<file path="config.mk">
export PLATFORM = asap7
export DESIGN_NAME = muldiv_unit
export DESIGN_NICKNAME = d
export VERILOG_FILES = /design/src/rtl/muldiv_unit.sv
export SDC_FILE = /design/constraint.sdc
export NUM_CORES = 1
export LEC_CHECK = 0
export ABC_AREA = 1
export ABC_CLOCK_PERIOD_IN_PS = 1151
export BUFFER_PORTS_ARGS = -buffer_cell BUFx3_ASAP7_75t_R
export CAP_MARGIN = 20
export CELL_PAD_IN_SITES_DETAIL_PLACEMENT = 0
export CELL_PAD_IN_SITES_GLOBAL_PLACEMENT = 2
export CORE_MARGIN = 1
export CORE_UTILIZATION = 40
export CORNER = TC
export DETAILED_ROUTE_END_ITERATION = 7
export GPL_TIMING_DRIVEN = 0
export PLACE_DENSITY_LB_ADDON = 0.25
export RECOVER_POWER = 50
export SYNTH_ARGS = -nofsm -noshare
export SYNTH_HDL_FRONTEND = slang
export SYNTH_SLANG_ARGS = --single-unit
</file>
<file path="constraint.sdc">
# times in ps, capacitances in fF
create_clock -name clk -period 1151 [get_ports clk]
set_input_delay 57.55 -clock clk [delete_from_list [all_inputs] [get_ports clk]]
set_output_delay 57.55 -clock clk [all_outputs]
set_load 1 [all_outputs]
</file>
<file path="src/rtl/muldiv_unit.sv">
// Iterative RV32M multiply/divide unit: shift-add multiply and restoring divide,
// BITS_PER_CYCLE result bits per iteration, with sign fix-up and divide special cases.
module muldiv_unit #(
  parameter int unsigned XLEN           = 32,
  parameter int unsigned BITS_PER_CYCLE = 1
) (
  input  logic            clk,
  input  logic            reset,
  input  logic            start,
  input  logic [2:0]      funct3,
  input  logic [XLEN-1:0] a,
  input  logic [XLEN-1:0] b,
  input  logic            kill,
  output logic            busy,
  output logic            done,
  output logic [XLEN-1:0] result
);

  localparam int unsigned N  = XLEN / BITS_PER_CYCLE;
  localparam int unsigned CW = (N > 1) ? $clog2(N) : 1;

  typedef enum logic [2:0] {StIdle, StPrep, StRun, StFix, StDone} state_e;

  state_e            state_q, state_d;
  logic [2:0]        op_q;
  logic [XLEN-1:0]   a_q, b_q, babs_q, hi_q, lo_q, result_q;
  logic [CW-1:0]     cnt_q;
  logic              accept;

  // Accept-time special cases: divide by zero and signed overflow skip iteration.
  logic            div_zero, div_ovf, spec_hit;
  logic [XLEN-1:0] spec_res;
  assign div_zero = (b == '0);
  assign div_ovf  = ~funct3[0] && (a == {1'b1, {(XLEN-1){1'b0}}}) && (b == '1);
  assign spec_hit = funct3[2] && (div_zero || div_ovf);
  assign spec_res = div_zero ? (funct3[1] ? a : '1) : (funct3[1] ? '0 : a);

  logic            a_signed, b_signed, a_neg, b_neg;
  logic [XLEN-1:0] a_abs, b_abs;
  assign a_signed = ~(op_q[0] & (op_q[1] | op_q[2]));
  assign b_signed = a_signed & (op_q != 3'b010);
  assign a_neg    = a_signed & a_q[XLEN-1];
  assign b_neg    = b_signed & b_q[XLEN-1];
  assign a_abs    = a_neg ? -a_q : a_q;
  assign b_abs    = b_neg ? -b_q : b_q;

  // One iteration: BITS_PER_CYCLE shift-add or restoring-subtract steps on {hi, lo}.
  logic [XLEN-1:0] hi_n, lo_n;
  logic [XLEN:0]   sum, rem_sh, diff;
  always_comb begin
    hi_n   = hi_q;
    lo_n   = lo_q;
    sum    = '0;
    rem_sh = '0;
    diff   = '0;
    for (int i = 0; i < BITS_PER_CYCLE; i++) begin
      if (!op_q[2]) begin
        sum  = {1'b0, hi_n} + (lo_n[0] ? {1'b0, babs_q} : '0);
        hi_n = sum[XLEN:1];
        lo_n = {sum[0], lo_n[XLEN-1:1]};
      end else begin
        rem_sh = {hi_n, lo_n[XLEN-1]};
        diff   = rem_sh - {1'b0, babs_q};
        hi_n   = diff[XLEN] ? rem_sh[XLEN-1:0] : diff[XLEN-1:0];
        lo_n   = {lo_n[XLEN-2:0], ~diff[XLEN]};
      end
    end
  end

  logic [2*XLEN-1:0] prod, prod_fix;
  logic [XLEN-1:0]   quo_fix, rem_fix, fix_res;
  assign prod     = {hi_q, lo_q};
  assign prod_fix = (a_neg ^ b_neg) ? -prod : prod;
  assign quo_fix  = (a_neg ^ b_neg) ? -lo_q : lo_q;
  assign rem_fix  = a_neg ? -hi_q : hi_q;

  always_comb begin
    fix_res = '0;
    unique case (op_q)
      3'b000:                 fix_res = prod_fix[XLEN-1:0];
      3'b001, 3'b010, 3'b011: fix_res = prod_fix[2*XLEN-1:XLEN];
      3'b100, 3'b101:         fix_res = quo_fix;
      default:                fix_res = rem_fix;
    endcase
  end

  always_comb begin
    state_d = state_q;
    accept  = 1'b0;
    unique case (state_q)
      StIdle: begin
        if (start) begin
          accept  = 1'b1;
          state_d = spec_hit ? StDone : StPrep;
        end
      end
      StPrep:  state_d = StRun;
      StRun:   if (cnt_q == '0) state_d = StFix;
      StFix:   state_d = StDone;
      StDone:  state_d = StIdle;
      default: state_d = StIdle;
    endcase
    if (kill && (state_q inside {StPrep, StRun, StFix})) state_d = StIdle;
  end

  always_ff @(posedge clk) begin
    if (reset) state_q <= StIdle;
    else       state_q <= state_d;
  end

  always_ff @(posedge clk) begin
    if (reset) begin
      op_q     <= '0;
      a_q      <= '0;
      b_q      <= '0;
      babs_q   <= '0;
      hi_q     <= '0;
      lo_q     <= '0;
      cnt_q    <= '0;
      result_q <= '0;
    end else begin
      if (accept) begin
        op_q <= funct3;
        a_q  <= a;
        b_q  <= b;
        if (spec_hit) result_q <= spec_res;
      end
      if (state_q == StPrep) begin
        hi_q   <= '0;
        lo_q   <= a_abs;
        babs_q <= b_abs;
        cnt_q  <= CW'(N - 1);
      end
      if (state_q == StRun) begin
        hi_q  <= hi_n;
        lo_q  <= lo_n;
        cnt_q <= cnt_q - CW'(1);
      end
      if (state_q == StFix && !kill) result_q <= fix_res;
    end
  end

  assign busy   = (state_q != StIdle);
  assign done   = (state_q == StDone);
  assign result = result_q;

endmodule

</file>
Yosys cells after proc, flatten, opt, wreduce, memory -nomap -nowiden. Index checks and enable logic that the tools add are counted. Widths: inputs -> output; s select.

Bits in registers: 203. Word-level logic and storage cells: 89. Input port bits: 71.

Add/subtract/negate cells: 8. Multiplexer cells: 28. Eq/ne operators: 14. Reduce and logical (&&, ||, !) cells: 21. Bitwise gates (word level): 9.

Operators by type and width (count): $mux 32 (18); $neg 32->32 (4); $pmux 32 s3 (1); $eq 32x32->1 const B (2); $mux 64 (1); $neg 64->64 (1); $add 32x32->33 (1); $sub 33x32->33 (1); $logic_not 32->1 (1); $eq 3x2->1 const B (4); $pmux 3 s4 (1); $mux 5 (2); $eq 3x3->1 const B (3); $mux 3 (3); $eq 3x1->1 const B (2); $logic_not 3->1 (2); $reduce_bool 2->1 (3); $reduce_bool 3->1 (2); $logic_and 1x1->1 (5); $logic_not 5->1 (1); $sub 5x1->5 const B (1); $and 1x1->1 (4); $ne 2x2->1 const B (2); $reduce_and 2->1 (2); 9 further kinds (13).

Depth between registers and ports, before layout. Gate-level depths: netlist of run 1.

Depth in word-level cells: 9. Depth in mapped cells: 17. Gate-level depth less buffers: 16.

Worst setup path before layout of run 1. Ideal clock, no wire load.

Kind: register to register. From: register hi_q[0]. To: register hi_q[27]. Path buffers: 0. Arrival: 392.4 ps. Required time: 1129.5 ps. Cell stages (with the launch flop): 14. Path slack: 737.1 ps. Cell sequence: DFFHQNx1 > INVx1 > NAND2x1 > FAx1 > AOI211x1 > NOR2x1 > NAND3x1 > NAND2x1 > NAND2x1 > NAND2x1 > AND2x2 > NOR2x1 > OAI21x1 > AOI21x1.

Word-level cells in the longest chain between the ends: 4. Elaborated cells between the ends (all ways): 5. Classes of those cells: add/sub (2); mux (3).

Ends and longest elaborated chain: start: declaration (line 26) `logic [XLEN-1:0] a_q, b_q, babs_q, hi_q, lo_q, result_q;`; start signal: assignment (line 135) `hi_q <= hi_n;`; $sub 33x32->33 (line 63) `diff = rem_sh - {1'b0, babs_q};`; $mux 32 (line 64) `hi_n = diff[XLEN] ? rem_sh[XLEN-1:0] : diff[XLEN-1:0];`; $mux 32 (*) (line 57) `if (!op_q[2]) begin`; $mux 32 (*) (line 134) `if (state_q == StRun) begin`.

Every way passes the cells marked *; elsewhere a longest branch is shown, timed or not. A chain may end at the register's enable or synchronous reset.

Worst setup path after layout of run 1.
From: register op_q[2]. To: register result_q[22], in the netlist result[22].

Word-level cells in the longest chain between the ends: 9. Elaborated cells between the ends (all ways): 21. Classes of those cells: eq/ne (6); mux (5); bitwise (7); reduce/logical (3).

Ends and longest elaborated chain: start: declaration (line 25) `logic [2:0] op_q;`; start signal: assignment (line 123) `op_q <= funct3;`; $or 1x1->1 (line 40) `assign a_signed = ~(op_q[0] & (op_q[1] | op_q[2]));`; $and 1x1->1 (line 40); $not 1->1 (line 40); $and 1x1->1 (line 41) `assign b_signed = a_signed & (op_q != 3'b010);`; $and 1x1->1 (line 43) `assign b_neg = b_signed & b_q[XLEN-1];`; $xor 1x1->1 (line 73, 74); $mux 32 / $mux 64 (equally long branches) (line 74, 73); $pmux 32 s3 (*) (line 79) `unique case (op_q)`; $mux 32 (*) (line 139) `if (state_q == StFix && !kill) result_q <= fix_res;`; end signal: assignment (line 126) `if (spec_hit) result_q <= spec_res;`; end signal: assignment (line 139); end: declaration (line 26).

Marked as above.

==> results of run 1 <==
Yosys cell counts, drive strengths merged (2+ instances only):
| cell type | n |
|---|---|
| AND2 | 98 |
| AND3 | 93 |
| AND4 | 25 |
| AO21 | 208 |
| AO221 | 7 |
| AOI21 | 329 |
| AOI211 | 4 |
| AOI22 | 3 |
| AOI221 | 4 |
| BUF | 189 |
| DFFHQN | 203 |
| FA | 2 |
| INV | 373 |
| MAJ | 33 |
| NAND2 | 442 |
| NAND3 | 37 |
| NOR2 | 296 |
| NOR3 | 16 |
| OA21 | 168 |
| OA211 | 62 |
| OAI21 | 288 |
| OR2 | 15 |
| OR3 | 60 |
| OR4 | 22 |
| XNOR2 | 41 |
| XOR2 | 115 |
flip-flops by register name, summed over array words and instances, names as in the netlist:
register,flops
a_q,32
b_q,32
babs_q,32
hi_q,32
lo_q,32
result,32
cnt_q,5
op_q,3
state_q,3
metal layers:
metal | up-vias | track usage [%]
M1 | 10710 | -
M2 | 16280 | 34.69
M3 | 1669 | 28.08
M4 | 110 | 3.444
M5 | 2 | 1.265
M6 | 0 | 0
M7 | - | 0
through the flow:
step	power, mW	std cells
finish	1.950	3597
floorplan	1.523	3137
global placement	1.737	3511
detailed placement	1.745	3511
global route	2.009	3597
CTS	1.940	3596
worst register-to-register path, delay by kind of cell, from the launching register on:
kind	cells	stage delay (ps)
AO/OA/AOI/OAI	6	167
XOR/XNOR	1	75
buffers and inverters	3	147
AND/OR/NAND/NOR	1	56
flip-flops	1	54
worst paths after layout:
path           start  depth (start not counted)  slack (ps)          to
max          op_q[2]                         11         638  result[22]
min            a[31]                          2           7     a_q[31]
max reg2reg  op_q[2]                         11         638  result[22]
min reg2reg   b_q[1]                          1          62      b_q[1]
power by group through the flow:
stage                     clock network (mW)  logic [mW]  registers (mW)
after floorplan                            0        1.16           0.366
after detailed placement                   0        1.37           0.379
final                                  0.195        1.38           0.372
after global placement                     0        1.36           0.379
after global routing                   0.203        1.43           0.376
after CTS                              0.197        1.37           0.372
cells by family after synthesis:
family                   count (synthesis)  share of synthesized area (%)
AND/OR/NAND/NOR                       1106                          30.09
buffers and inverters                  562                          9.468
flip-flops                             203                          17.29
adder cells (fa/ha/maj)                 35                          1.384
AO/OA/AOI/OAI                         1075                          34.44
XOR/XNOR                               156                          7.326
area by class of cell:
cell class	instances	area [um^2]	area share (%)
tap	271	7.902	2.138
multi-input combinational	2372	250.7	67.83
clock buffer	21	5.847	1.582
timing repair buffer	164	12.96	3.507
sequential	203	59.19	16.02
inverter	373	16.71	4.521
buffer	189	15.67	4.241
clock inverter	4	0.6124	0.1657
what timing repair did:
item / in CTS / in global routing
endpoints found under the hold margin: 60 / 1
hold buffers: 60 / 1
gates resized for setup: 0 / 0
setup endpoints to repair: 0 / 0
setup buffers: 0 / 0
==> qor.tcl, run 1 <==
set qor(static-leakage-power_nw) 355.7
set qor(syn_avg_cell_area_um2) 0.1091
set qor(start_kind) {register}
set qor(fmaxAchievable_mhz) 1951
set qor(path_clk_slew_ps) 16
set qor(yosys.cell_types.count) 43
set qor(core_region_area_um2) 851.9
set qor(path_max_fanout) 10
set qor(synth.yosys.seq_area_share_pct) 17.29
set qor(swShare_pct) 51.37
set qor(critPathRequiredTime_ps) 1221
set qor(hpwlAfterDp_um) 9829
set qor(global_route_wire_length_before_repair_um) 16220
set qor(nFillCells) 4622
set qor(num_rows) 108
set qor(status) {finished, final reports clean}
set qor(warnings_from_yosys) 1
set qor(post_route_cells_drive_above_1_share_pct) 28.80
set qor(p_int_mw) 0.9477
set qor(max_slew_margin_pct) 53.28
set qor(p_seq_share_pct) 19.1
set qor(wire_per_inst_um) 3.211
set qor(power_density_nw_per_um2) 5276
set qor(share_of_the_core_filled_with_cells_in_the_final_layout_pct) 43.38
set qor(cts_inserted_buffers) 15
set qor(maxCapViolCount) 0
set qor(initial_core_util_pct) 40.18
set qor(clock_sinks) 203
set qor(grt_start_max_net_pins) 22
set qor(gp_weighted_congestion) 0.6444
set qor(vdd_ir_drop_max_v) 0.001444
set qor(inserted_diodes) 0
set qor(share_of_total_power_in_the_clock_network_pct) 10.0
set qor(final_cell_mix) {NAND2x1 (425), INVx1 (347), AOI21x1 (329)}
set qor(global_route.usage.total_pct) 13.94
set qor(finish.net_count) 3391
set qor(crit_path_top_delay_cell) {XOR2x2}
set qor(report.final.slew_viol_count) 0
set qor(routedLengthm2_um) 4802
set qor(cp.buffers_inverters) 3
set qor(delay_of_the_slowest_critical_path_stage_ps) 72
set qor(worst_skew_pair_later_pin_latency_ps) 87
set qor(dieWidth_um) 31.25
set qor(fp.dieH_um) 31.25
set qor(totalWireLength_um) 11550
set qor(first_global_vias) 24840
set qor(worst-setup-path-type) {register to register}
set qor(netlist_area_um2) 342.3
set qor(syn-num-nets) 3210
set qor(ctsLongestPathBuffers) 3
set qor(switching_power_total_mw) 1.002
set qor(yosys.area.top_type) {DFFHQNx1}
set qor(synth.top_cells.by_area) {DFFHQNx1 (17%), AOI21x1 (11%), NAND2x1 (11%), OAI21x1 (9.8%), NOR2x1 (7.4%)}
set qor(final-setup-viol-count) 0
set qor(drt_iter0_markers) 364
set qor(placement.io_buffers) 103
set qor(endpoint_type_of_the_worst_setup_path) {register}
set qor(holdCritPathClass) {input pin to register}
set qor(synth_largest_type_area_fraction_pct) 17.29
set qor(area_overhead_of_the_layout_relative_to_synthesis_pct) 7.956
set qor(critPathTopFamily) {compound AO/OA/AOI/OAI gates}
set qor(worst-slew-pin-transition_ps) 149.5
set qor(wl_m4_um) 1133
set qor(vias) 28780
set qor(critical_path.cell_chain) {INVx1 -> OA21x2 -> NOR2x1 -> INVx2 -> XOR2x2 -> BUFx3 -> OAI21x1 -> AO21x1 -> AOI21x1 -> OAI21x1 -> AOI21x1}
set qor(postSynth.topFlopCell) {DFFHQNx1}
set qor(postLayoutCellArea_um2) 369.6
set qor(whs_ps) 6.787
set qor(pre_cts_slack_ps) 659.4
set qor(floorplan.io_pins) 105
set qor(m3_routed_wirelength_um) 5478
set qor(finalHoldViolCount) 0
set qor(floorplan.die_area_um2) 976.8
set qor(synthCells) 3137
set qor(finClkSkew_ps) 9.331
set qor(rsz0062_at_grt) {no}
set qor(period_needed_ps) 512.6
set qor(final.setup.worst_slack_ps) 638.4
set qor(tritoncts) {done}
set qor(critPathArrivalTime_ps) 582
set qor(htree_num_levels) 1
set qor(grt-ovfl-total) 0
set qor(asyncSetResetFlopFracSynth_pct) 0
set qor(tns_ps) 0
set qor(post_drt_via_cell_ratio) 8.000
set qor(synth-seq-cells) 203
set qor(drc_errors) 0
set qor(power.combinational.fraction_pct) 70.9
set qor(detail_route_antenna_nets) 0
set qor(fin_crit_sh_pct) 44.53
set qor(firstDrtPassIters) 4
set qor(ctsRootBufferMaster) {BUFx8}
set qor(placement.cell_area_um2) 359.2
set qor(layout_commonest_cell) {NAND2x1}
(Power assumes the default switching activity.)
==> run 2, diff against run 1 <==
--- a/config.mk
+++ b/config.mk
@@ -6,7 +6,7 @@
 export NUM_CORES = 1
 export LEC_CHECK = 0
 export ABC_AREA = 1
-export ABC_CLOCK_PERIOD_IN_PS = 1151
+export ABC_CLOCK_PERIOD_IN_PS = 510
 export BUFFER_PORTS_ARGS = -buffer_cell BUFx3_ASAP7_75t_R
 export CAP_MARGIN = 20
 export CELL_PAD_IN_SITES_DETAIL_PLACEMENT = 0
==> constraint.sdc (replaced) <==
# times in ps, capacitances in fF
create_clock -name clk -period 510 [get_ports clk]
set_input_delay 25.5 -clock clk [delete_from_list [all_inputs] [get_ports clk]]
set_output_delay 25.5 -clock clk [all_outputs]
set_load 1 [all_outputs]
==> run 2 against run 1 <==
Effect of this change: first-iteration DRC count up 16%; critical path depth up 1; fmax up 6.4%; power up 130%; wire length up 0.78%; sequential power up 130%; cell area up 2.5%; worst setup slack worse by 610 ps; critical endpoint is now result[3].
==> qor.tcl, run 2 (synthesis results as in run 1) <==
set qor(cts_inserted_buffers) 15
set qor(dieWidth_um) 31.25
set qor(worst_hold_startpoint) {a[15]}
set qor(whs_ps) 4.728
set qor(routedLengthm2_um) 4823
set qor(start_kind) {register}
set qor(worst_hold_path.num_cells) 4
set qor(tns_ps) 0
set qor(worst_skew_pair_later_pin_latency_ps) 88
set qor(core_region_area_um2) 851.9
set qor(nFillCells) 4658
set qor(tritoncts) {done}
set qor(hpwlAfterDp_um) 9829
set qor(final_cell_mix) {NAND2x1 (425), BUFx2 (354), INVx1 (346)}
set qor(rsz0062_at_grt) {no}
set qor(path_max_fanout) 10
set qor(worst-slew-pin-transition_ps) 150.9
set qor(inserted_diodes) 0
set qor(final.setup.worst_slack_ps) 28.41
set qor(max_slew_margin_pct) 52.84
set qor(postCtsSetupRepairBufs) 0
set qor(totalWireLength_um) 11640
set qor(num_rows) 108
set qor(vias) 29350
set qor(fp.dieH_um) 31.25
set qor(holdCritPathClass) {input pin to register}
set qor(global_route_wire_length_before_repair_um) 16430
set qor(wl_m4_um) 1118
set qor(first_global_vias) 25480
set qor(r2r_slack_ps) 28
set qor(r2r.worst_path.cells) 12
set qor(grt_start_max_net_pins) 22
set qor(gp_weighted_congestion) 0.6444
set qor(power_density_nw_per_um2) 11730
set qor(floorplan.die_area_um2) 976.8
set qor(design_power_total_mw) 4.441
set qor(grt-ovfl-total) 0
set qor(final-setup-viol-count) 0
set qor(whs_endpoint) {a_q[15]}
set qor(path_clk_slew_ps) 19
set qor(initial_core_util_pct) 40.18
set qor(vdd_ir_drop_max_v) 0.003310
set qor(ctsLongestPathBuffers) 3
set qor(placement.io_buffers) 103
set qor(drc_errors) 0
set qor(report.final.slew_viol_count) 0
set qor(ctsRootBufferMaster) {BUFx8}
set qor(period_needed_ps) 481.6
set qor(post_drt_via_cell_ratio) 7.888
set qor(pre_cts_slack_ps) 18.39
set qor(critPathRequiredTime_ps) 581
set qor(seqCellArea_um2) 59.19
set qor(status) {finished, final reports clean}
set qor(floorplan.io_pins) 105
set qor(multi_input_area_um2) 250.7
set qor(fmaxAchievable_mhz) 2076
set qor(layout_commonest_cell) {NAND2x1}
set qor(worst-setup-path-type) {register to register}
set qor(area_overhead_of_the_layout_relative_to_synthesis_pct) 10.62
set qor(finish.net_count) 3515
set qor(maxCapViolCount) 0
set qor(detail_route_antenna_nets) 0
set qor(global_route.usage.total_pct) 14.08
set qor(finClkSkew_ps) 9.442
set qor(rr_endpoint) {result[3]}
set qor(firstDrtPassIters) 6
set qor(fin_crit_sh_pct) 94.43
set qor(finalHoldViolCount) 0
set qor(m3_routed_wirelength_um) 5556
set qor(r2r-start) {op_q[2]}
set qor(critPathArrivalTime_ps) 552
set qor(clock_sinks) 203
set qor(static-leakage-power_nw) 365.2
set qor(wire_per_inst_um) 3.128
set qor(htree_num_levels) 1
set qor(endpoint_type_of_the_worst_setup_path) {register}
set qor(post_route_cells_drive_above_1_share_pct) 31.42
set qor(drt_iter0_markers) 423
run 2: worst max path at each step:
stage | cells after the start | from | to
after floorplan | 13 | hi_q[0] | hi_q[27]
after global placement | 13 | hi_q[0] | hi_q[27]
after detailed placement | 13 | hi_q[0] | hi_q[27]
after CTS | 13 | hi_q[0] | hi_q[27]
after global routing | 12 | op_q[2] | result[3]
final | 12 | op_q[2] | result[3]
run 2: critical path, stage by stage (launching register included):
cell and delay (ps):
DFFHQNx1 52, INVx1 44, NOR2x1 25, AOI21x1 26
NAND2x1 46, XOR2x2 68, BUFx2 50, BUFx3 45
NOR2x1 26, AOI21x1 16, OA21x2 25, OAI21x1 16
AOI21x1 15
run 2: cell type report:
| type | instances | share of cell area (%) |
|---|---|---|
| timing repair buffer | 288 | 5.810 |
| multi-input combinational | 2372 | 66.21 |
| tap | 271 | 2.087 |
| clock inverter | 4 | 0.1617 |
| inverter | 373 | 4.416 |
| sequential | 203 | 15.63 |
| clock buffer | 21 | 1.544 |
| buffer | 189 | 4.139 |
run 2: timing repair:
| item | in CTS | in global routing |
|---|---|---|
| endpoints found under the hold margin | 73 | 2 |
| resized for setup | 0 | 1 |
| hold buffers | 183 | 2 |
| setup endpoints to repair | 0 | 1 |
run 2: stage by stage:
stage,instance area (um^2),std cells,util [%]
2_1_floorplan,342.3,3137,-
3_3_place_gp,359.2,3511,42.17
3_5_place_dp,359.2,3511,42.17
4_1_cts,379.0,3719,44.49
5_1_grt,378.7,3721,44.45
6_report,378.7,3721,44.45
run 2: routing by layer:
metal,vias up,track usage (%),part of all wire [%]
M1,10960,-,-
M2,16530,34.85,41
M3,1726,28.56,48
M4,129,3.404,9.6
M5,0,1.265,1.2
M6,0,0,0
M7,-,0,0
run 2: power breakdown:
part / internal, mW / switching, mW / leakage, nW / total, mW
sequential: 0.700 / 0.140 / 45.3 / 0.840
combinational: 1.22 / 1.94 / 310 / 3.16
clock: 0.247 / 0.194 / 9.59 / 0.441
total: 2.17 / 2.27 / 365 / 4.44
